This run uses the IHP SG13G2 PDK with a modified .lib file. The gates' delay, capacitance and power values were changed, so the results differ from those of the original IHP SG13G2. The other PDK files (.lef, .gds, wire RC) are unchanged.

$ cat src/rtl/if_fetch_unit.sv
// Instruction-fetch stage: PC register, predecode of the fetched word and a
// table of 2-bit saturating counters that predicts conditional branches.
module if_fetch_unit #(
    parameter logic [31:0] RESET_PC  = 32'h0000_0000,
    parameter int          BHT_IDX_W = 6
) (
    input  logic        clk,
    input  logic        reset,
    output logic [31:0] inst_mem_addr,
    input  logic [31:0] inst_mem_read_data,
    output logic [31:0] IF_pc,
    output logic        IF_take,
    input  logic        EX_MEM_stall,
    input  logic        EX_flush,
    input  logic [31:0] EX_redirect_pc,
    input  logic        EX_update_valid,
    input  logic [31:0] EX_update_pc,
    input  logic        EX_update_taken
);
    localparam int         BHT_SIZE  = 1 << BHT_IDX_W;
    localparam logic [6:0] OP_BRANCH = 7'b1100011;
    localparam logic [6:0] OP_JAL    = 7'b1101111;

    function automatic logic [31:0] imm_b(input logic [31:0] i);
        return {{19{i[31]}}, i[31], i[7], i[30:25], i[11:8], 1'b0};
    endfunction

    function automatic logic [31:0] imm_j(input logic [31:0] i);
        return {{11{i[31]}}, i[31], i[19:12], i[20], i[30:21], 1'b0};
    endfunction

    function automatic logic [1:0] sat_step(input logic [1:0] c, input logic up);
        logic [1:0] r;
        if (up) begin
            if (c == 2'b11) r = 2'b11;
            else            r = c + 2'b01;
        end else begin
            if (c == 2'b00) r = 2'b00;
            else            r = c - 2'b01;
        end
        return r;
    endfunction

    logic [31:0]          pc_r;
    logic [1:0]           bht_r [BHT_SIZE];
    logic [BHT_IDX_W-1:0] lookup_idx_s;
    logic [BHT_IDX_W-1:0] update_idx_s;
    logic [1:0]           lookup_ctr_s;
    logic                 pred_taken_s;
    logic [31:0]          imm_s;
    logic [31:0]          target_s;
    logic [31:0]          seq_pc_s;
    logic [31:0]          next_pc_s;

    assign lookup_idx_s  = pc_r[BHT_IDX_W+1:2];
    assign update_idx_s  = EX_update_pc[BHT_IDX_W+1:2];
    assign lookup_ctr_s  = bht_r[lookup_idx_s];
    assign target_s      = pc_r + imm_s;
    assign seq_pc_s      = pc_r + 32'd4;
    assign inst_mem_addr = pc_r;
    assign IF_pc         = pc_r;
    assign IF_take       = pred_taken_s & ~EX_flush;

    // Predecode the fetched word into a prediction and its immediate.
    always_comb begin
        pred_taken_s = 1'b0;
        imm_s        = 32'h0000_0000;
        case (inst_mem_read_data[6:0])
            OP_BRANCH: begin
                pred_taken_s = lookup_ctr_s[1];
                imm_s        = imm_b(inst_mem_read_data);
            end
            OP_JAL: begin
                pred_taken_s = 1'b1;
                imm_s        = imm_j(inst_mem_read_data);
            end
            default: begin
                pred_taken_s = 1'b0;
                imm_s        = 32'h0000_0000;
            end
        endcase
    end

    // Next-PC selection; a redirect from EX wins over a stall.
    always_comb begin
        next_pc_s = seq_pc_s;
        if (EX_flush)          next_pc_s = EX_redirect_pc;
        else if (EX_MEM_stall) next_pc_s = pc_r;
        else if (IF_take)      next_pc_s = target_s;
        else                   next_pc_s = seq_pc_s;
    end

    // Program counter register.
    always_ff @(posedge clk) begin
        if (!reset) pc_r <= RESET_PC;
        else        pc_r <= next_pc_s;
    end

    // Counter table: reset to weakly not-taken, trained from EX independent of stall/flush.
    always_ff @(posedge clk) begin
        if (!reset) begin
            for (int k = 0; k < BHT_SIZE; k++) bht_r[k] <= 2'b01;
        end else if (EX_update_valid) begin
            bht_r[update_idx_s] <= sat_step(bht_r[update_idx_s], EX_update_taken);
        end else begin
            bht_r[update_idx_s] <= bht_r[update_idx_s];
        end
    end
endmodule

$ cat config.mk
export PLATFORM = ihp-sg13g2
export DESIGN_NAME = if_fetch_unit
export DESIGN_NICKNAME = d
export VERILOG_FILES = /design/src/rtl/if_fetch_unit.sv
export SDC_FILE = /design/constraint.sdc
export NUM_CORES = 1
export LEC_CHECK = 0
export BUFFER_PORTS_ARGS = -buffer_cell sg13g2_buf_1
export CORE_MARGIN = 35
export CORE_UTILIZATION = 45
export CTS_CLUSTER_DIAMETER = 50
export CTS_CLUSTER_SIZE = 7
export DETAILED_ROUTE_END_ITERATION = 10
export LIB_FILES = /design/modified/sg13g2_stdcell_typ_1p20V_25C.lib
export PLACE_DENSITY = 0.69
export SYNTH_ARGS = -nofsm -noshare
export SYNTH_HDL_FRONTEND = slang
export SYNTH_SLANG_ARGS = --single-unit
$ cat constraint.sdc
create_clock -name clk -period 3.1 [get_ports clk]
set_input_delay 0.31 -clock clk [delete_from_list [all_inputs] [get_ports clk]]
set_output_delay 0.31 -clock clk [all_outputs]
set_load 0.01 [all_outputs]
$ cat ihp-sg13g2_excerpts/config.mk
# Some lines of ihp-sg13g2/config.mk
# The design's config.mk overrides what is set with ?=.
export DONT_USE_CELLS += \
sg13g2_lgcp_1 \
sg13g2_sighold \
sg13g2_slgcp_1 \
sg13g2_dfrbp_2
export IO_PLACER_V ?= Metal2
export IO_PLACER_H ?= Metal3
export CORE_MARGIN ?= 17.5
export PLACE_DENSITY ?= 0.65
export MIN_ROUTING_LAYER    ?= Metal2
export MAX_ROUTING_LAYER    ?= Metal5
$ cat ihp-sg13g2_excerpts/tech.lef
# Some lines of ihp-sg13g2/lef/sg13g2_tech.lef
LAYER Metal2
  TYPE ROUTING ;
  DIRECTION VERTICAL ;
  PITCH 0.48 ;
  WIDTH 0.20 ;
END Metal2
LAYER Metal3
  TYPE ROUTING ;
  DIRECTION HORIZONTAL ;
  PITCH 0.42 ;
  WIDTH 0.20 ;
END Metal3
LAYER Metal4
  TYPE ROUTING ;
  DIRECTION VERTICAL ;
  PITCH 0.48 ;
  WIDTH 0.20 ;
END Metal4
LAYER Metal5
  TYPE ROUTING ;
  DIRECTION HORIZONTAL ;
  PITCH 0.42 ;
  WIDTH 0.20 ;
END Metal5
# Some lines of ihp-sg13g2/lef/sg13g2_stdcell.lef
SITE CoreSite
  CLASS CORE ;
  SIZE 0.48 BY 3.78 ;
END CoreSite
$ cat ihp-sg13g2_excerpts/setRC.tcl
# Some lines of ihp-sg13g2/setRC.tcl
# kohm/um and pF/um, for estimates until the routed wires are extracted.
set_layer_rc -layer Metal2 -resistance 2.53519E-03 -capacitance 1.69121E-04
set_layer_rc -layer Metal3 -resistance 1.54329E-03 -capacitance 1.82832E-04
set_layer_rc -layer Metal4 -resistance 6.31424E-04 -capacitance 1.66454E-04
set_layer_rc -layer Metal5 -resistance 6.84051E-04 -capacitance 8.57431E-05
set_wire_rc -signal -resistance 2.07259E-03 -capacitance 1.73072E-04
set_wire_rc -clock -resistance 2.48603E-03 -capacitance 1.44812E-04
$ cat ihp-sg13g2_excerpts/modified/cells.lib
/* Modified .lib (not the original IHP SG13G2 values) */
/* Excerpt of the modified library that the flow read. It holds, for a selection of cell families,
   the type with the most instances after synthesis of the first run. Some cells of the worst setup
   path after layout of the first run are included. Some of that path's arcs have their delay table,
   with only the index points near the path's slews and loads. Of an arc's conditions, only those
   that set its delay on the path are kept. The other tables are samples, cut to their first index
   points. Other cells, attributes and tables are omitted. */
/* /design/modified/sg13g2_stdcell_typ_1p20V_25C.lib (modified) */
library (sg13g2_stdcell_typ_1p20V_25C) {
  delay_model : table_lookup;
  capacitive_load_unit (1,pf);
  leakage_power_unit : "1pW";
  time_unit : "1ns";
  voltage_unit : "1V";
  input_threshold_pct_fall : 50;
  input_threshold_pct_rise : 50;
  nom_voltage : 1.2;
  output_threshold_pct_fall : 50;
  output_threshold_pct_rise : 50;
  slew_lower_threshold_pct_fall : 20;
  slew_lower_threshold_pct_rise : 20;
  slew_upper_threshold_pct_fall : 80;
  slew_upper_threshold_pct_rise : 80;
  power_lut_template (POWER_7x7ds1) {
    variable_1 : input_transition_time;
    variable_2 : total_output_net_capacitance;
  }
  lu_table_template (TIMING_DELAY_7x7ds1) {
    variable_1 : input_net_transition;
    variable_2 : total_output_net_capacitance;
  }
  power_lut_template (passive_POWER_7x1ds1) {
    variable_1 : input_transition_time;
  }
  cell (sg13g2_a21oi_1) {
    area : 9.072;
    cell_leakage_power : 151.11;
    pin (Y) {
      direction : "output";
      function : "!((A1*A2)+B1)";
      max_capacitance : 0.3;
    }
    pin (A1) {
      direction : "input";
      capacitance : 0.00298378;
    }
    pin (A2) {
      direction : "input";
      capacitance : 0.003019;
    }
    pin (B1) {
      direction : "input";
      capacitance : 0.00284951;
    }
  }
  cell (sg13g2_a22oi_1) {
    area : 10.8486;
    pin (Y) {
      direction : "output";
      function : "!((A1*A2)+(B1*B2))";
      max_capacitance : 0.3;
      timing () {
        related_pin : "A1";
        timing_sense : negative_unate;
        timing_type : combinational;
        when : "(A2 * B1)";
        cell_rise (TIMING_DELAY_7x7ds1) {
          index_1 ("0.0186, 0.0966, 0.174");
          index_2 ("0.001, 0.0234, 0.039");
          values ( \
            "0.0297414, 0.102053, 0.151658", \
            "0.0451154, 0.120371, 0.170181", \
            "0.0542578, 0.135618, 0.185874" \
          );
        }
      }
    }
    pin (A1) {
      direction : "input";
      capacitance : 0.00307257;
    }
    pin (A2) {
      direction : "input";
      capacitance : 0.00306473;
    }
    pin (B1) {
      direction : "input";
      capacitance : 0.00300749;
    }
    pin (B2) {
      direction : "input";
      capacitance : 0.00298524;
    }
  }
  cell (sg13g2_and2_1) {
    area : 9.072;
    cell_leakage_power : 158.251;
    pin (X) {
      direction : "output";
      function : "(A*B)";
      max_capacitance : 0.3;
      timing () {
        related_pin : "A";
        timing_sense : positive_unate;
        timing_type : combinational;
        cell_rise (TIMING_DELAY_7x7ds1) {
          index_1 ("0.0186, 0.0966");
          index_2 ("0.001, 0.0234");
          values ( \
            "0.0444193, 0.0905049", \
            "0.0659864, 0.112724" \
          );
        }
      }
    }
    pin (A) {
      direction : "input";
      capacitance : 0.00223745;
    }
    pin (B) {
      direction : "input";
      capacitance : 0.00223179;
    }
  }
  cell (sg13g2_buf_1) {
    area : 7.2576;
    cell_leakage_power : 174.301;
    pin (X) {
      direction : "output";
      function : "A";
      max_capacitance : 0.3;
      timing () {
        related_pin : "A";
        timing_sense : positive_unate;
        timing_type : combinational;
        cell_fall (TIMING_DELAY_7x7ds1) {
          index_1 ("0.0186, 0.0966");
          index_2 ("0.001, 0.0234, 0.039");
          values ( \
            "0.0463745, 0.0949441, 0.125641", \
            "0.0752235, 0.12508, 0.155835" \
          );
        }
      }
    }
    pin (A) {
      direction : "input";
      capacitance : 0.00172018;
    }
  }
  cell (sg13g2_dfrbpq_1) {
    area : 48.9888;
    cell_leakage_power : 775.984;
    pin (Q) {
      direction : "output";
      function : "IQ";
      max_capacitance : 0.3;
      timing () {
        related_pin : "CLK";
        timing_sense : non_unate;
        timing_type : rising_edge;
        cell_rise (TIMING_DELAY_7x7ds1) {
          index_1 ("0.0186, 0.0966");
          index_2 ("0.039, 0.0648");
          values ( \
            "0.201303, 0.255924", \
            "0.230382, 0.284731" \
          );
        }
      }
    }
    pin (CLK) {
      direction : "input";
      capacitance : 0.00246502;
      internal_power () {
        rise_power (passive_POWER_7x1ds1) {
          index_1 ("0.0186, 0.0966");
          values ( \
            "0.0152446, 0.0147115" \
          );
        }
      }
    }
    pin (D) {
      direction : "input";
      capacitance : 0.00126346;
    }
    pin (RESET_B) {
      direction : "input";
      capacitance : 0.00452713;
    }
    ff (IQ,IQN) {
      clear : "RESET_B'";
      clocked_on : "CLK";
      next_state : "D";
    }
  }
  cell (sg13g2_inv_1) {
    area : 5.4432;
    cell_leakage_power : 95.7649;
    pin (Y) {
      direction : "output";
      function : "!(A)";
      max_capacitance : 0.3;
      timing () {
        related_pin : "A";
        timing_sense : negative_unate;
        timing_type : combinational;
        cell_fall (TIMING_DELAY_7x7ds1) {
          index_1 ("0.0966, 0.174");
          index_2 ("0.001, 0.0234");
          values ( \
            "0.0289695, 0.0860305", \
            "0.036797, 0.110883" \
          );
        }
      }
    }
    pin (A) {
      direction : "input";
      capacitance : 0.00309685;
    }
  }
  cell (sg13g2_mux2_1) {
    area : 18.144;
    cell_leakage_power : 317.777;
    pin (X) {
      direction : "output";
      function : "(!S*A0)+(S*A1)";
      max_capacitance : 0.3;
    }
    pin (A0) {
      direction : "input";
      capacitance : 0.00261372;
    }
    pin (A1) {
      direction : "input";
      capacitance : 0.00271153;
    }
    pin (S) {
      direction : "input";
      capacitance : 0.00474729;
    }
  }
  cell (sg13g2_mux4_1) {
    area : 38.1024;
    pin (X) {
      direction : "output";
      function : "(A0*(!S0*!S1))+(A1*(S0*!S1))+(A2*(!S0*S1))+(A3*(S0*S1))";
      max_capacitance : 0.3;
      timing () {
        related_pin : "S0";
        timing_sense : negative_unate;
        timing_type : combinational;
        when : "(A2 * !A3 * S1)";
        cell_fall (TIMING_DELAY_7x7ds1) {
          index_1 ("0.3294, 0.6408, 1.263");
          index_2 ("0.001, 0.0234, 0.039");
          values ( \
            "0.163266, 0.207555, 0.229408", \
            "0.193803, 0.238239, 0.26002", \
            "0.238143, 0.282874, 0.304848" \
          );
        }
      }
    }
    pin (A0) {
      direction : "input";
      capacitance : 0.00261546;
    }
    pin (A1) {
      direction : "input";
      capacitance : 0.00259416;
    }
    pin (A2) {
      direction : "input";
      capacitance : 0.00261419;
    }
    pin (A3) {
      direction : "input";
      capacitance : 0.00267224;
    }
    pin (S0) {
      direction : "input";
      capacitance : 0.00775385;
    }
    pin (S1) {
      direction : "input";
      capacitance : 0.00471697;
    }
  }
  cell (sg13g2_nand2_1) {
    area : 7.2576;
    cell_leakage_power : 69.8712;
    pin (Y) {
      direction : "output";
      function : "!(A*B)";
      max_capacitance : 0.3;
      timing () {
        related_pin : "A";
        timing_sense : negative_unate;
        timing_type : combinational;
        cell_rise (TIMING_DELAY_7x7ds1) {
          index_1 ("0.0186, 0.0966");
          index_2 ("0.001, 0.0234");
          values ( \
            "0.0122677, 0.0469046", \
            "0.023601, 0.069937" \
          );
        }
      }
      internal_power () {
        related_pin : "B";
        rise_power (POWER_7x7ds1) {
          index_1 ("0.0186, 0.0966");
          index_2 ("0.001, 0.0234, 0.039");
          values ( \
            "0.0022826, 0.00245524, 0.00242636", \
            "0.00210409, 0.00229595, 0.00230203" \
          );
        }
      }
    }
    pin (A) {
      direction : "input";
      capacitance : 0.00239532;
    }
    pin (B) {
      direction : "input";
      capacitance : 0.00247184;
    }
  }
  cell (sg13g2_nor2_1) {
    area : 7.2576;
    cell_leakage_power : 83.7527;
    pin (Y) {
      direction : "output";
      function : "!(A+B)";
      max_capacitance : 0.3;
      internal_power () {
        related_pin : "B";
        rise_power (POWER_7x7ds1) {
          index_1 ("0.0186, 0.0966");
          index_2 ("0.001, 0.0234");
          values ( \
            "0.00302731, 0.00359354", \
            "0.00291426, 0.00325026" \
          );
        }
      }
    }
    pin (A) {
      direction : "input";
      capacitance : 0.00270621;
    }
    pin (B) {
      direction : "input";
      capacitance : 0.00259796;
    }
  }
  cell (sg13g2_nor4_1) {
    area : 10.8864;
    pin (Y) {
      direction : "output";
      function : "!(A+B+C+D)";
      max_capacitance : 0.3;
      timing () {
        related_pin : "A";
        timing_sense : negative_unate;
        timing_type : combinational;
        cell_rise (TIMING_DELAY_7x7ds1) {
          index_1 ("0.0186, 0.0966");
          index_2 ("0.001, 0.0234");
          values ( \
            "0.0857438, 0.283125", \
            "0.104459, 0.302418" \
          );
        }
      }
    }
    pin (A) {
      direction : "input";
      capacitance : 0.00265821;
    }
    pin (B) {
      direction : "input";
      capacitance : 0.00267267;
    }
    pin (C) {
      direction : "input";
      capacitance : 0.00264537;
    }
    pin (D) {
      direction : "input";
      capacitance : 0.00252101;
    }
  }
  cell (sg13g2_o21ai_1) {
    area : 9.072;
    cell_leakage_power : 124.107;
    pin (Y) {
      direction : "output";
      function : "!((A1+A2)*B1)";
      max_capacitance : 0.3;
      timing () {
        related_pin : "A1";
        timing_sense : negative_unate;
        timing_type : combinational;
        cell_rise (TIMING_DELAY_7x7ds1) {
          index_1 ("0.0186, 0.0966, 0.174");
          index_2 ("0.001, 0.0234");
          values ( \
            "0.0487943, 0.163248", \
            "0.0696043, 0.186903", \
            "0.0831353, 0.207148" \
          );
        }
      }
    }
    pin (A1) {
      direction : "input";
      capacitance : 0.00262981;
    }
    pin (A2) {
      direction : "input";
      capacitance : 0.00260567;
    }
    pin (B1) {
      direction : "input";
      capacitance : 0.00250351;
    }
  }
  cell (sg13g2_or2_1) {
    area : 9.072;
    cell_leakage_power : 88.4691;
    pin (X) {
      direction : "output";
      function : "(A+B)";
      max_capacitance : 0.3;
    }
    pin (A) {
      direction : "input";
      capacitance : 0.0017775;
    }
    pin (B) {
      direction : "input";
      capacitance : 0.00165393;
    }
  }
  cell (sg13g2_or3_1) {
    area : 12.7008;
    pin (X) {
      direction : "output";
      function : "(A+B+C)";
      max_capacitance : 0.3;
      timing () {
        related_pin : "A";
        timing_sense : positive_unate;
        timing_type : combinational;
        cell_rise (TIMING_DELAY_7x7ds1) {
          index_1 ("0.0186, 0.0966, 0.174");
          index_2 ("0.039, 0.0648");
          values ( \
            "0.121376, 0.170827", \
            "0.149831, 0.19934", \
            "0.169739, 0.219237" \
          );
        }
      }
    }
    pin (A) {
      direction : "input";
      capacitance : 0.00186785;
    }
    pin (B) {
      direction : "input";
      capacitance : 0.00181989;
    }
    pin (C) {
      direction : "input";
      capacitance : 0.00173022;
    }
  }
  cell (sg13g2_tiehi) {
    area : 7.2576;
    cell_leakage_power : 48.7755;
    pin (L_HI) {
      direction : "output";
      function : "1";
    }
  }
  cell (sg13g2_xnor2_1) {
    area : 14.5152;
    cell_leakage_power : 245.406;
    pin (Y) {
      direction : "output";
      function : "!(A^B)";
      max_capacitance : 0.3;
      timing () {
        related_pin : "A";
        timing_sense : non_unate;
        timing_type : combinational;
        cell_rise (TIMING_DELAY_7x7ds1) {
          index_1 ("0.0186, 0.0966, 0.174");
          index_2 ("0.001, 0.0234");
          values ( \
            "0.0516763, 0.177094", \
            "0.0778409, 0.207654", \
            "0.0940948, 0.234049" \
          );
        }
      }
    }
    pin (A) {
      direction : "input";
      capacitance : 0.00517205;
    }
    pin (B) {
      direction : "input";
      capacitance : 0.00468125;
    }
  }
}
(results with the modified .lib)
### Use of the excerpt's cells after synthesis of the first run

Instances and area
* nand2_1: count 226, area 1640.2 um^2
* nor2_1: count 190, area 1378.9 um^2
* dfrbpq_1: count 166, area 8132.1 um^2
* o21ai_1: count 132, area 1197.5 um^2
* buf_1: count 124, area 899.9 um^2
* a21oi_1: count 116, area 1052.4 um^2
* a22oi_1: count 101, area 1095.7 um^2
* and2_1: count 41, area 372.0 um^2
* inv_1: count 41, area 223.2 um^2
* xnor2_1: count 31, area 450.0 um^2
* nor4_1: count 24, area 261.3 um^2
* mux2_1: count 21, area 381.0 um^2
* mux4_1: count 17, area 647.7 um^2
* or2_1: count 12, area 108.9 um^2
* or3_1: count 8, area 101.6 um^2
* tiehi: count 1, area 7.3 um^2
* other types (22): count 404, area 4635.8 um^2
* all cells: count 1655, area 22585.5 um^2

### Slew, load and delay along the final worst setup path of the first run

Loads are pin plus wire capacitance. Wire resistance can move a delay away from a plain table lookup.

* kind: reg-to-output
* clock arrival at the launching flip-flop: 0.2873 ns

Arc by arc
* dfrbpq_1: timing arc CLK -> Q, transitions rise -> rise, input wire delay 0.0000 ns, slew at the input 0.0202 ns, fanout 6, load 0.0644 pF, arc delay 0.2546 ns, arrival at the output 0.5419 ns
* buf_1: timing arc A -> X, transitions rise -> rise, input wire delay 0.0016 ns, slew at the input 0.2010 ns, fanout 8, load 0.0943 pF, arc delay 0.3272 ns, arrival at the output 0.8708 ns
* mux4_1: timing arc S0 -> X, transitions rise -> fall, input wire delay 0.0028 ns, slew at the input 0.3400 ns, fanout 1, load 0.0189 pF, arc delay 0.1994 ns, arrival at the output 1.0729 ns
* a22oi_1: timing arc A1 -> Y, transitions fall -> rise, input wire delay 0.0005 ns, slew at the input 0.0522 ns, fanout 1, load 0.0094 pF, arc delay 0.0641 ns, arrival at the output 1.1375 ns
* a21oi_1: timing arc A1 -> Y, transitions rise -> fall, input wire delay 0.0002 ns, slew at the input 0.0630 ns, fanout 1, load 0.0043 pF, arc delay 0.0391 ns, arrival at the output 1.1767 ns
* nor4_1: timing arc A -> Y, transitions fall -> rise, input wire delay 0.0000 ns, slew at the input 0.0283 ns, fanout 1, load 0.0036 pF, arc delay 0.1108 ns, arrival at the output 1.2875 ns
* or3_1: timing arc A -> X, transitions rise -> rise, input wire delay 0.0000 ns, slew at the input 0.0899 ns, fanout 8, load 0.0460 pF, arc delay 0.1599 ns, arrival at the output 1.4474 ns
* inv_1: timing arc A -> Y, transitions rise -> fall, input wire delay 0.0010 ns, slew at the input 0.1322 ns, fanout 5, load 0.0205 pF, arc delay 0.0888 ns, arrival at the output 1.5373 ns
* buf_1: timing arc A -> X, transitions fall -> fall, input wire delay 0.0000 ns, slew at the input 0.0708 ns, fanout 5, load 0.0248 pF, arc delay 0.1174 ns, arrival at the output 1.6548 ns
* buf_1: timing arc A -> X, transitions fall -> fall, input wire delay 0.0008 ns, slew at the input 0.0734 ns, fanout 6, load 0.0304 pF, arc delay 0.1296 ns, arrival at the output 1.7851 ns
* buf_1: timing arc A -> X, transitions fall -> fall, input wire delay 0.0006 ns, slew at the input 0.0881 ns, fanout 7, load 0.0308 pF, arc delay 0.1361 ns, arrival at the output 1.9218 ns
* buf_1: timing arc A -> X, transitions fall -> fall, input wire delay 0.0004 ns, slew at the input 0.0892 ns, fanout 1, load 0.0136 pF, arc delay 0.1003 ns, arrival at the output 2.0226 ns

* data arrival time: 2.0228 ns
* data required time: 2.7900 ns
* path slack: 0.7672 ns

(results with the modified .lib)
==> summary.txt, run 1 <==
GRT
  • First-pass GRT wire length: between 80000 and 90000 um
  • Vias in the first global route: around 12000
  • Initial antenna violation count: 0
  • Largest net degree at the start of global routing: 17
  • GRT Overall Usage: 8.40%
  • Gr ovfl total: 0

Critical path
  • Worst Path Max Fanout: 8
  • Worst R2R Path Depth: 15
  • R2r endpoint: IF_pc[31]$_SDFFE_PN0P_
  • CP endpoint kind: primary output
  • WS Path Type: reg -> out
  • CP required: ~2.8 ns
  • Startpoint Class: flop
  • R2R setup slack: about 1.1 ns
  • Worst EP arrival: 2.02 ns

CTS
  • Reg clk slew, reported paths: roughly 0.03 ns
  • H-tree depth: 5
  • CTS Buf Count: between 40 and 50
  • Clk sinks: 166
  • Bufs on Longest Clock Path: 3
  • CTS tree: built
  • Post-CTS Resized: 0
  • Root Driver: buf_8
  • Postcts setup bufs: 0
  • Cts hold-fix bufs: 0
  • Worst-Skew Late Latency: around 0.29 ns

STA
  • Tmin final: approximately 2.3 ns
  • Final slew viol count: 0
  • Final worst slack: between 0.7 and 0.8 ns
  • Final worst path period share: 75.3%
  • Fin. Hold Viols: 0
  • Max-fanout violation count: 1
  • Max transition margin: a little over four fifths
  • Final setup viols: 0
  • Clk_skew: 0.00900 ns
  • RSZ-0062 raised after global routing: no
  • Fmax: ~430 MHz
  • Fin Setup TNS: 0 ns
  • Worst Tran Pin Value: 0.402 ns

Synthesis
  • FF+latch count, synth: 166
  • Compound-gate portion of the synthesized area: 18.3%
  • Mux share of post-synthesis cell area: about 4.6%
  • Cell taking the most area after synthesis: dfrbpq_1
  • Synth cell count leaders: 226 x nand2_1, 190 x nor2_1, 166 x dfrbpq_1
  • Primary FF master, synth: dfrbpq_1
  • Most common cell in the synthesized netlist: nand2_1
  • Post-synthesis simple-gate area fraction: 29.1%
  • Mapped Area: around 23000 um2
  • Synth warn: 1
  • Largest family of logic cells by synthesized area: simple AND/OR/NAND/NOR gates
  • Sequential cell area fraction in the yosys report: a little over a third
  • Top cells by area, synth: dfrbpq_1 36%, nand2_1 7.3%, nor2_1 6.1%
  • Synth cell types: 38
  • Post-synthesis xor/xnor area fraction: 2.63%
  • Synth Area per Inst: ~14 um2
  • Mapped Cells: roughly 1700
  • Top-area cell type share of the netlist area: 36.0%

Place
  • Dpl cells: about 1900
  • HPWL Detailed: around 45000 um
  • Gpl congestion: roughly 0.57
  • Dpl ws: just under 0.9 ns
  • I/O Buffers: 140

Route
  • Final WL: approximately 57000 um
  • Wirelength per Cell: between 20 and 30 um
  • 1st-iter DRT viols: just over 800
  • Final antenna-violating net count: 0
  • Wire length on Metal4: approximately 3400 um
  • Max layer used: Metal5
  • DR DRC count: 0
  • Metal2 Wirelength: 27500 um
  • Initial DRT Pass Iterations: 5
  • Detail Route Metal3 WL: 25900 um
  • Vias: approximately 13000
  • Via-to-Cell Ratio: roughly 6.4

Min path
  • Hold Startpoint: EX_redirect_pc[0]
  • Hold Path Class: in -> reg
  • Hold Crit Depth: 3
  • Hold Path Sink: IF_pc[0]$_SDFFE_PN0P_

Cells and area
  • Fin cells: slightly below 2000
  • N_diodes: 0
  • Synth-to-layout area growth: 12.9%
  • Fill cell count: about 2900
  • Share of cells above drive strength 1: ~3.7%
  • Fin nets: between 2000 and 2500

Pwr
  • Lkg Pwr: 1480 nW
  • PD cells: approximately 270 nW/um2
  • VDD IR-drop max: 4.11 mV

Floorplan
  • Die height: a little under 300 um
  • Row count: 58
  • Initial Util: ~46%
  • Core Footprint: 49000 um2
  • Full die area: 86500 um2
  • IO Pins: approximately 170
  • Die X: slightly below 300 um
  • Tapcells: 0

Outcome
  • Status: finished, violations left
  • Failing checks: fanout limit

Flow run
  • Max-cap violation count: 0
-- kinds of logic (layout without fill, tap and decap cells) --
kind of cell	after synthesis	count (layout)
compound gates	405	405
xor+xnor	41	41
buf+inv	242	375
flops	166	166
mux	38	38
other cells	1	166
simple gates	762	762
-- power by group --
group | total (mW) | internal [mW] | switching [mW]
sequential | 3.97 | 3.93 | 0.0395
combinational | 0.577 | 0.232 | 0.345
clock | 2.26 | 1.61 | 0.653
-- stage by stage --
| stage | area (um2) | power [mW] | hold WS [ns] | utilization (%) |
|---|---|---|---|---|
| floorplan | 23800 | 4.42 | 0.200 | - |
| global placement | 23900 | 4.56 | 0.194 | 48.7 |
| detailed placement | 23900 | 4.57 | 0.198 | 48.7 |
| CTS | 25500 | 6.82 | 0.104 | 52.0 |
| global route | 25500 | 7.00 | 0.0982 | 52.0 |
| finish | 25500 | 6.81 | 0.132 | 52.0 |
-- cell usage in the layout (no fill, tap or decap), types with 6 or more instances in the layout --
cell,Yosys,final
buf_1,124,276
nand2_1,226,226
nor2_1,190,190
dfrbpq_1,166,166
tiehi,1,166
o21ai_1,132,132
a21oi_1,116,116
a22oi_1,101,101
nor2b_1,73,73
nand3_1,50,50
and2_1,41,41
inv_1,41,41
a221oi_1,36,36
buf_8,14,33
nand4_1,31,31
xnor2_1,31,31
nor3_1,27,27
nor4_1,24,24
nand2b_1,24,24
mux2_1,21,21
a21o_1,19,19
mux4_1,17,17
buf_16,0,16
and3_1,15,15
or2_1,12,12
and4_1,12,12
xor2_1,10,10
nand3b_1,8,8
or3_1,8,8
or4_1,7,7
buf_4,20,6
-- final cells by class --
cell class                      count  area [um2]  share of cell area (%)
Clock buffer                       55        1590                    6.24
Inverter                           43         241                   0.946
Multi-Input combinational cell   1246       12300                    48.3
Timing Repair Buffer              277        2010                    7.89
Sequential cell                   166        8130                    31.9
Tie cell                          166        1200                    4.72
-- per-layer routing --
layer / vias to the layer above / global-route usage [%]
Metal1: 6291 / -
Metal2: 5736 / 20.5
Metal3: 554 / 13.6
Metal4: 4 / 0.163
Metal5: - / 0
-- flip-flops by register name (all words and copies together), names as in the netlist, named ones only --
signal and count:
IF_pc 32, bht_r 128
-- worst max path at each step --
stage                                from                   endpoint  slack [ns]  depth (start not counted)
floorplan           inst_mem_read_data[5]     IF_pc[26]$_SDFFE_PN0P_        1.65                         15
global placement          EX_update_pc[4]  bht_r[9][1]$_SDFFCE_PN0P_        0.93                         16
detailed placement        EX_update_pc[4]  bht_r[9][1]$_SDFFCE_PN0P_        0.88                         16
CTS                                  flop                    IF_take        0.74                         11
global route                         flop                    IF_take        0.60                         11
finish                               flop                    IF_take        0.77                         11
-- worst max-delay path, stage by stage, from the launching register on --
cell	delay, ns
dfrbpq_1	0.25
buf_1	0.33
mux4_1	0.20
a22oi_1	0.06
a21oi_1	0.04
nor4_1	0.11
or3_1	0.16
inv_1	0.09
buf_1	0.12
buf_1	0.13
buf_1	0.14
buf_1	0.10
Note: power is estimated with default switching activity, not from simulation.
==> run 2: changes to the inputs <==
--- a/config.mk
+++ b/config.mk
@@ -5,6 +5,7 @@
 export SDC_FILE = /design/constraint.sdc
 export NUM_CORES = 1
 export LEC_CHECK = 0
+export ABC_AREA = 1
 export BUFFER_PORTS_ARGS = -buffer_cell sg13g2_buf_1
 export CORE_MARGIN = 35
 export CORE_UTILIZATION = 45
==> constraint.sdc (replaced) <==
create_clock -name clk -period 2.4 [get_ports clk]
set_input_delay 0.24 -clock clk [delete_from_list [all_inputs] [get_ports clk]]
set_output_delay 0.24 -clock clk [all_outputs]
set_load 0.01 [all_outputs]
(results with the modified .lib)
==> run 2 against run 1 <==
Effect of this change:
- the run still ends with fanout limit unresolved
- total power grew 28%
- cell area is 6.1% lower
- hold slack got worse by 0.058 ns
- combinational power is 15% higher
- sequential share of layout area grew 2.1 points
- first-iteration DRC count increased by 1.7%
- critical path type unchanged
- critical endpoint unchanged
==> summary.txt, run 2 <==
Outcome
  • Status: finished, violations left
  • Failing checks: fanout limit

STA
  • Final slew viol count: 0
  • Worst Tran Pin Value: between 0.3 and 0.4 ns
  • Final worst path period share: 84.1%
  • Tmin final: 2.02 ns
  • Max-fanout violation count: 1
  • Hold Slack: between 0.07 and 0.08 ns
  • Final setup viols: 0
  • Fmax: 496 MHz
  • RSZ-0062 raised after global routing: no
  • Fin. Hold Viols: 0
  • Clk_skew: approximately 0.011 ns
  • Max transition margin: 84.4%
  • Fin Setup TNS: 0 ns

CTS
  • Clk sinks: 166
  • Root Driver: buf_8
  • H-tree depth: 5
  • CTS Buf Count: 49
  • Reg clk slew, reported paths: about 0.020 ns
  • Bufs on Longest Clock Path: 3
  • Postcts setup bufs: 0
  • Cts hold-fix bufs: 0
  • CTS tree: built
  • Worst-Skew Late Latency: just under 0.3 ns
  • Post-CTS Resized: 0

Critical path
  • Worst EP arrival: between 1.5 and 2 ns
  • Worst Path Max Fanout: 8
  • CP endpoint kind: primary output
  • CP required: 2.16 ns
  • WS Path Type: reg -> out
  • Startpoint Class: flop

Synthesis
  • Synth Area per Inst: 12.5 um2
  • Top-area cell type share of the netlist area: about 40%
  • FF+latch count, synth: about 170
  • Synth cell types: 32
  • Cell taking the most area after synthesis: dfrbpq_1
  • Mapped Cells: about 1600
  • Top cells by area, synth: dfrbpq_1 40%, nand2_1 8.2%, o21ai_1 7.6%
  • Synth cell count leaders: 264 x inv_1, 230 x nand2_1, 176 x nor2_1
  • Mapped Area: 20400 um2
  • Primary FF master, synth: dfrbpq_1
  • Sequential cell area fraction in the yosys report: between 30% and 40%
  • Synth warn: 1
  • Most common cell in the synthesized netlist: inv_1

Pwr
  • Total chip power: around 8.7 mW
  • VDD IR-drop max: about 11 mV
  • Lkg Pwr: between 1000 and 1500 nW
  • PD cells: 364 nW/um2

Floorplan
  • Die height: roughly 280 um
  • Core Footprint: approximately 44000 um2
  • Tapcells: 0
  • IO Pins: around 170
  • Row count: 55
  • Die X: around 280 um
  • Full die area: roughly 80000 um2
  • Initial Util: a little under half

Route
  • Wirelength per Cell: about 27 um
  • Final antenna-violating net count: 0
  • Vias: 11700
  • Metal2 Wirelength: approximately 25000 um
  • Via-to-Cell Ratio: 5.90
  • 1st-iter DRT viols: roughly 830
  • Final WL: about 53000 um
  • Wire length on Metal4: between 2000 and 3000 um
  • Initial DRT Pass Iterations: 5
  • DR DRC count: 0
  • Detail Route Metal3 WL: roughly 25000 um

Place
  • I/O Buffers: 140
  • HPWL Detailed: 41900 um
  • Gpl congestion: 0.564
  • Dpl cells: slightly below 2000

Cells and area
  • Max FFs per register: between 100 and 150
  • Fin cells: 1981
  • Most frequent cells in the layout: 264 x inv_1, 241 x buf_1, 230 x nand2_1
  • Most common cell after layout, fill and taps aside: inv_1
  • N_diodes: 0
  • Synth-to-layout area growth: 17.1%
  • Largest Register: bht_r
  • Share of cells above drive strength 1: slightly above 4%
  • Fin nets: slightly above 2000

GRT
  • Largest net degree at the start of global routing: 17
  • Initial antenna violation count: 0
  • First-pass GRT wire length: approximately 80000 um
  • Vias in the first global route: ~11000
  • GRT Overall Usage: roughly 8.5%
  • Gr ovfl total: 0

Flow run
  • Max-cap violation count: 0

Min path
  • Hold Path Class: in -> reg
  • Hold Startpoint: EX_redirect_pc[0]
[run 2: changes by cell type in the layout (fill, tap and decap cells not counted), moves of 14 or more]
cell,previous run,this run
xnor2_1,31,12
nor2_1,190,176
nand4_1,31,3
a22oi_1,101,66
mux4_1,17,0
and3_1,15,0
a21o_1,19,47
nor2b_1,73,1
mux2_1,21,0
o21ai_1,132,170
buf_1,276,241
nand3_1,50,115
nor4_1,24,3
inv_1,41,264
[run 2: routing by layer]
metal / track usage [%] / share of wire (%)
Metal5: 0 / 0.094
Metal4: 0.278 / 5.6
Metal3: 14.6 / 47
Metal2: 19.7 / 47
[run 2: layout make-up]
cell class | count | area, um2
clock buffers | 55 | 1590
fillers | 2633 | 20300
inverters | 265 | 1440
multi-input cells | 1084 | 9770
flip-flops and latches | 166 | 8130
tie cells | 166 | 1200
repair buffers | 245 | 1790
[run 2: cells by family after synthesis]
group,Yosys count,share of synthesized area (%)
AO/OA/AOI/OAI,431,21.7
XOR/XNOR,12,0.853
buffers and inverters,384,12.3
flip-flops,166,39.8
other,1,0.0355
AND/OR/NAND/NOR,641,25.3
[run 2: report_power, final]
| group | internal (mW) | switching, mW |
|---|---|---|
| combinational | 0.230 | 0.436 |
| clock | 2.08 | 0.835 |
| sequential | 5.07 | 0.0515 |
| total | 7.38 | 1.32 |
[run 2: worst max-delay path: stages (launching register included)]
cell	delay [ns]
dfrbpq_1	0.14
buf_1	0.16
buf_1	0.15
buf_1	0.13
buf_1	0.15
a21oi_1	0.05
o21ai_1	0.03
nand3_1	0.05
nand3_1	0.04
o21ai_1	0.06
nand2_1	0.02
nand3_1	0.04
nand3_1	0.03
nand3_1	0.15
inv_1	0.14
buf_1	0.14
[run 2: final timing paths]
check                                             endpoint  slack [ns]  depth (start not counted)
worst min-delay path                 IF_pc[0]$_SDFFE_PN0P_        0.07                          3
worst max-delay path                               IF_take        0.38                         15
worst max register to register      IF_pc[12]$_SDFFE_PN0P_        0.45                         18
worst min register to register  bht_r[20][0]$_SDFFCE_PN1P_        0.21                          2
[run 2: through the flow]
step / instance area (um2) / worst slack, ns / util [%]
after global routing: 23900 / 0.271 / 54.1
after CTS: 23900 / 0.407 / 54.1
after global placement: 22300 / 0.554 / 50.5
after detailed placement: 22300 / 0.475 / 50.5
final: 23900 / 0.383 / 54.1
after floorplan: 21600 / 0.940 / -
==> run 3: changes to the inputs <==
--- a/config.mk
+++ b/config.mk
@@ -5,7 +5,7 @@
 export SDC_FILE = /design/constraint.sdc
 export NUM_CORES = 1
 export LEC_CHECK = 0
-export ABC_AREA = 1
+export ABC_AREA = 0
 export BUFFER_PORTS_ARGS = -buffer_cell sg13g2_buf_1
 export CORE_MARGIN = 35
 export CORE_UTILIZATION = 45
@@ -13,7 +13,7 @@
 export CTS_CLUSTER_SIZE = 7
 export DETAILED_ROUTE_END_ITERATION = 10
 export LIB_FILES = /design/modified/sg13g2_stdcell_typ_1p20V_25C.lib
-export PLACE_DENSITY = 0.69
+export PLACE_DENSITY = 0.71
 export SYNTH_ARGS = -nofsm -noshare
 export SYNTH_HDL_FRONTEND = slang
 export SYNTH_SLANG_ARGS = --single-unit
==> constraint.sdc (replaced) <==
create_clock -name clk -period 1.62 [get_ports clk]
set_input_delay 0.162 -clock clk [delete_from_list [all_inputs] [get_ports clk]]
set_output_delay 0.162 -clock clk [all_outputs]
set_load 0.01 [all_outputs]
(results with the modified .lib)
==> run 3 against run 2 <==
Effect of this change:
- worst setup slack got worse by 0.27 ns
- global-route usage is 0.19 points higher
- die area increased by 7.9%
- non-clock buffer count is 112 higher
- hold slack got worse by 0.036 ns
- via count up 13%
- sequential power up 49%
- clock-buffer cell count did not move
- the run still ends with fanout limit unresolved
- sequential cell count unchanged
- critical path type is now reg -> reg
- critical path depth stayed put
- combinational power is 79% higher
- largest cell class unchanged
- final cell count grew 2.6%
==> summary.txt, run 3 (same netlist as run 1, synthesis figures left out) <==
Cells and area
  • Most frequent cells in the layout: 306 x buf_1, 226 x nand2_1, 190 x nor2_1
  • Share of cells above drive strength 1: 5.41%
  • Fin cells: approximately 2000
  • Fin nets: about 2100
  • Synth-to-layout area growth: 16.6%
  • Final Util: 53.7%
  • Max FFs per register: around 130
  • Most common cell after layout, fill and taps aside: buf_1
  • Largest Register: bht_r
  • N_diodes: 0

Floorplan
  • Tapcells: 0
  • Die X: between 200 and 300 um
  • IO Pins: 167
  • Full die area: approximately 86000 um2
  • Core Footprint: 49000 um2
  • Die height: just under 300 um
  • Initial Util: between 40 and 50%
  • Row count: just under 60

Place
  • Dpl ws: -0.0246 ns
  • I/O Buffers: 140
  • HPWL Detailed: ~47000 um
  • Dpl cells: between 1500 and 2000
  • Gpl congestion: a little under 0.6

Min path
  • Hold Crit Depth: 3
  • Hold Path Class: in -> reg

Pwr
  • Combinational power share: under 10%
  • Reg power frac: 57.9%
  • Lkg Pwr: ~1500 nW
  • P_int: approximately 11 mW
  • VDD IR-drop max: 7.75 mV
  • Switching part of the total power: about 15%
  • Psw: about 2.0 mW
  • Clock power frac: between 30% and 40%
  • PD cells: between 400 and 500 nW/um2

Outcome
  • Failing checks: fanout limit
  • Status: finished, violations left

Critical path
  • CP endpoint kind: flop
  • WS Path Type: reg -> reg
  • Buf/Inv on CP: 6
  • Instance count on the critical path: 15
  • CP required: between 1.5 and 2 ns
  • Worst R2R Path Depth: 15
  • CP max stage delay: ~0.15 ns
  • Worst EP arrival: between 1.5 and 2 ns
  • Most used cell, CP: buf_1
  • Startpoint Class: flop
  • Slowest-stage cell, CP: dfrbpq_1
  • Critical-path cell list: buf_8 > buf_4 > mux4_1 > mux4_1 > nor3_1 > or3_1 > buf_1 > buf_1 > buf_2 > buf_1 > and3_1 > nor2b_1 > a221oi_1 > mux2_1 > nand3_1
  • Worst Path Max Fanout: 8
  • Top cell family by delay on the critical path: buffers and inverters

CTS
  • Worst-Skew Late Latency: ~0.29 ns
  • H-tree depth: 5
  • CTS tree: built
  • Bufs on Longest Clock Path: 3
  • Root Driver: buf_8
  • Clk sinks: between 150 and 200
  • Reg clk slew, reported paths: 0.02 ns
  • CTS Buf Count: around 50

STA
  • Final slew viol count: 0
  • Final setup viols: 0
  • Fmax: around 660 MHz
  • Tmin final: between 1.5 and 2 ns
  • Final worst path period share: 93.1%
  • Worst Tran Pin Value: 0.341 ns
  • RSZ-0062 raised after global routing: no
  • Final worst slack: 0.112 ns
  • Fin. Hold Viols: 0
  • Max-fanout violation count: 1
  • Max transition margin: 86.4%
  • Clk_skew: 0.0163 ns

Route
  • 1st-iter DRT viols: 843
  • Wirelength per Cell: roughly 29 um
  • Via-to-Cell Ratio: 6.49
  • Final WL: 59300 um
  • Initial DRT Pass Iterations: 6
  • Vias: ~13000
  • DR DRC count: 0
  • Final antenna-violating net count: 0

GRT
  • Initial antenna violation count: 0
  • First-pass GRT wire length: ~88000 um
  • Vias in the first global route: roughly 13000
  • Gr ovfl total: 0
  • GRT Overall Usage: under 10%
  • Largest net degree at the start of global routing: 17

Flow run
  • Max-cap violation count: 0
## run 3: changes by cell type in the layout (fill, tap and decap cells not counted), moves of 35 or more
| cell | before | now |
|---|---|---|
| a22oi_1 | 66 | 101 |
| nor2b_1 | 1 | 73 |
| inv_1 | 264 | 41 |
| nand3_1 | 115 | 50 |
| o21ai_1 | 170 | 132 |
| buf_1 | 241 | 306 |
## run 3: layer usage
metal	vias up	part of all wire (%)	track usage [%]	routed length, um
Metal3	625	45	14.2	26800
Metal2	6091	48	21.1	28400
Metal5	-	0.027	0	16
Metal4	4	6.8	0.276	4020
Metal1	6479	-	-	-
## run 3: power groups by stage
stage               logic (mW)  registers [mW]  clock network, mW
global route              1.30            7.61               4.56
detailed placement        1.13            7.65                  0
finish                    1.19            7.61               4.35
global placement          1.11            7.65                  0
floorplan                0.834            7.62                  0
CTS                       1.16            7.60               4.38
## run 3: worst paths after layout
| kind | from | end | slack, ns |
|---|---|---|---|
| setup / recovery | flop | IF_pc[29]$_SDFFE_PN0P_ | 0.11 |
| hold / removal | EX_redirect_pc[25] | IF_pc[25]$_SDFFE_PN0P_ | 0.04 |
| setup reg to reg | flop | IF_pc[29]$_SDFFE_PN0P_ | 0.11 |
| hold reg to reg | IF_pc[0]$_SDFFE_PN0P_ | IF_pc[0]$_SDFFE_PN0P_ | 0.22 |
## run 3: worst register-to-register path, stage delays in order (launching register included)
cell,delay [ns]
dfrbpq_1,0.15
buf_8,0.09
buf_4,0.10
mux4_1,0.13
mux4_1,0.13
nor3_1,0.07
or3_1,0.09
buf_1,0.07
buf_1,0.05
buf_2,0.11
buf_1,0.08
and3_1,0.13
nor2b_1,0.09
a221oi_1,0.03
mux2_1,0.08
nand3_1,0.03
## run 3: stage by stage
step	hold slack, ns	area, um2	TNS [ns]	power, mW
2_1_floorplan	0.200	23800	0	8.45
3_3_place_gp	0.210	24400	0	8.76
3_5_place_dp	0.215	24400	-0.0716	8.78
4_1_cts	0.00186	26300	0	13.1
5_1_grt	0.00731	26300	0	13.5
6_report	0.0387	26300	0	13.1
## run 3: repair_timing
item | in CTS | in global routing
hold endpoints to repair | 15 | 3
gates resized for setup | 9 | 4
gates cloned | 0 | 0
setup buffers | 0 | 4
pin swaps | 0 | 1
hold buffers | 14 | 2
setup endpoints to repair | 1 | 3
## run 3: area by class of cell
cell class,count,area [um2]
clock buffer,55,1590
fill,2847,22700
inverter,43,241
multi-input combinational,1246,12300
sequential,166,8140
tie,166,1200
timing repair buffer,357,2840
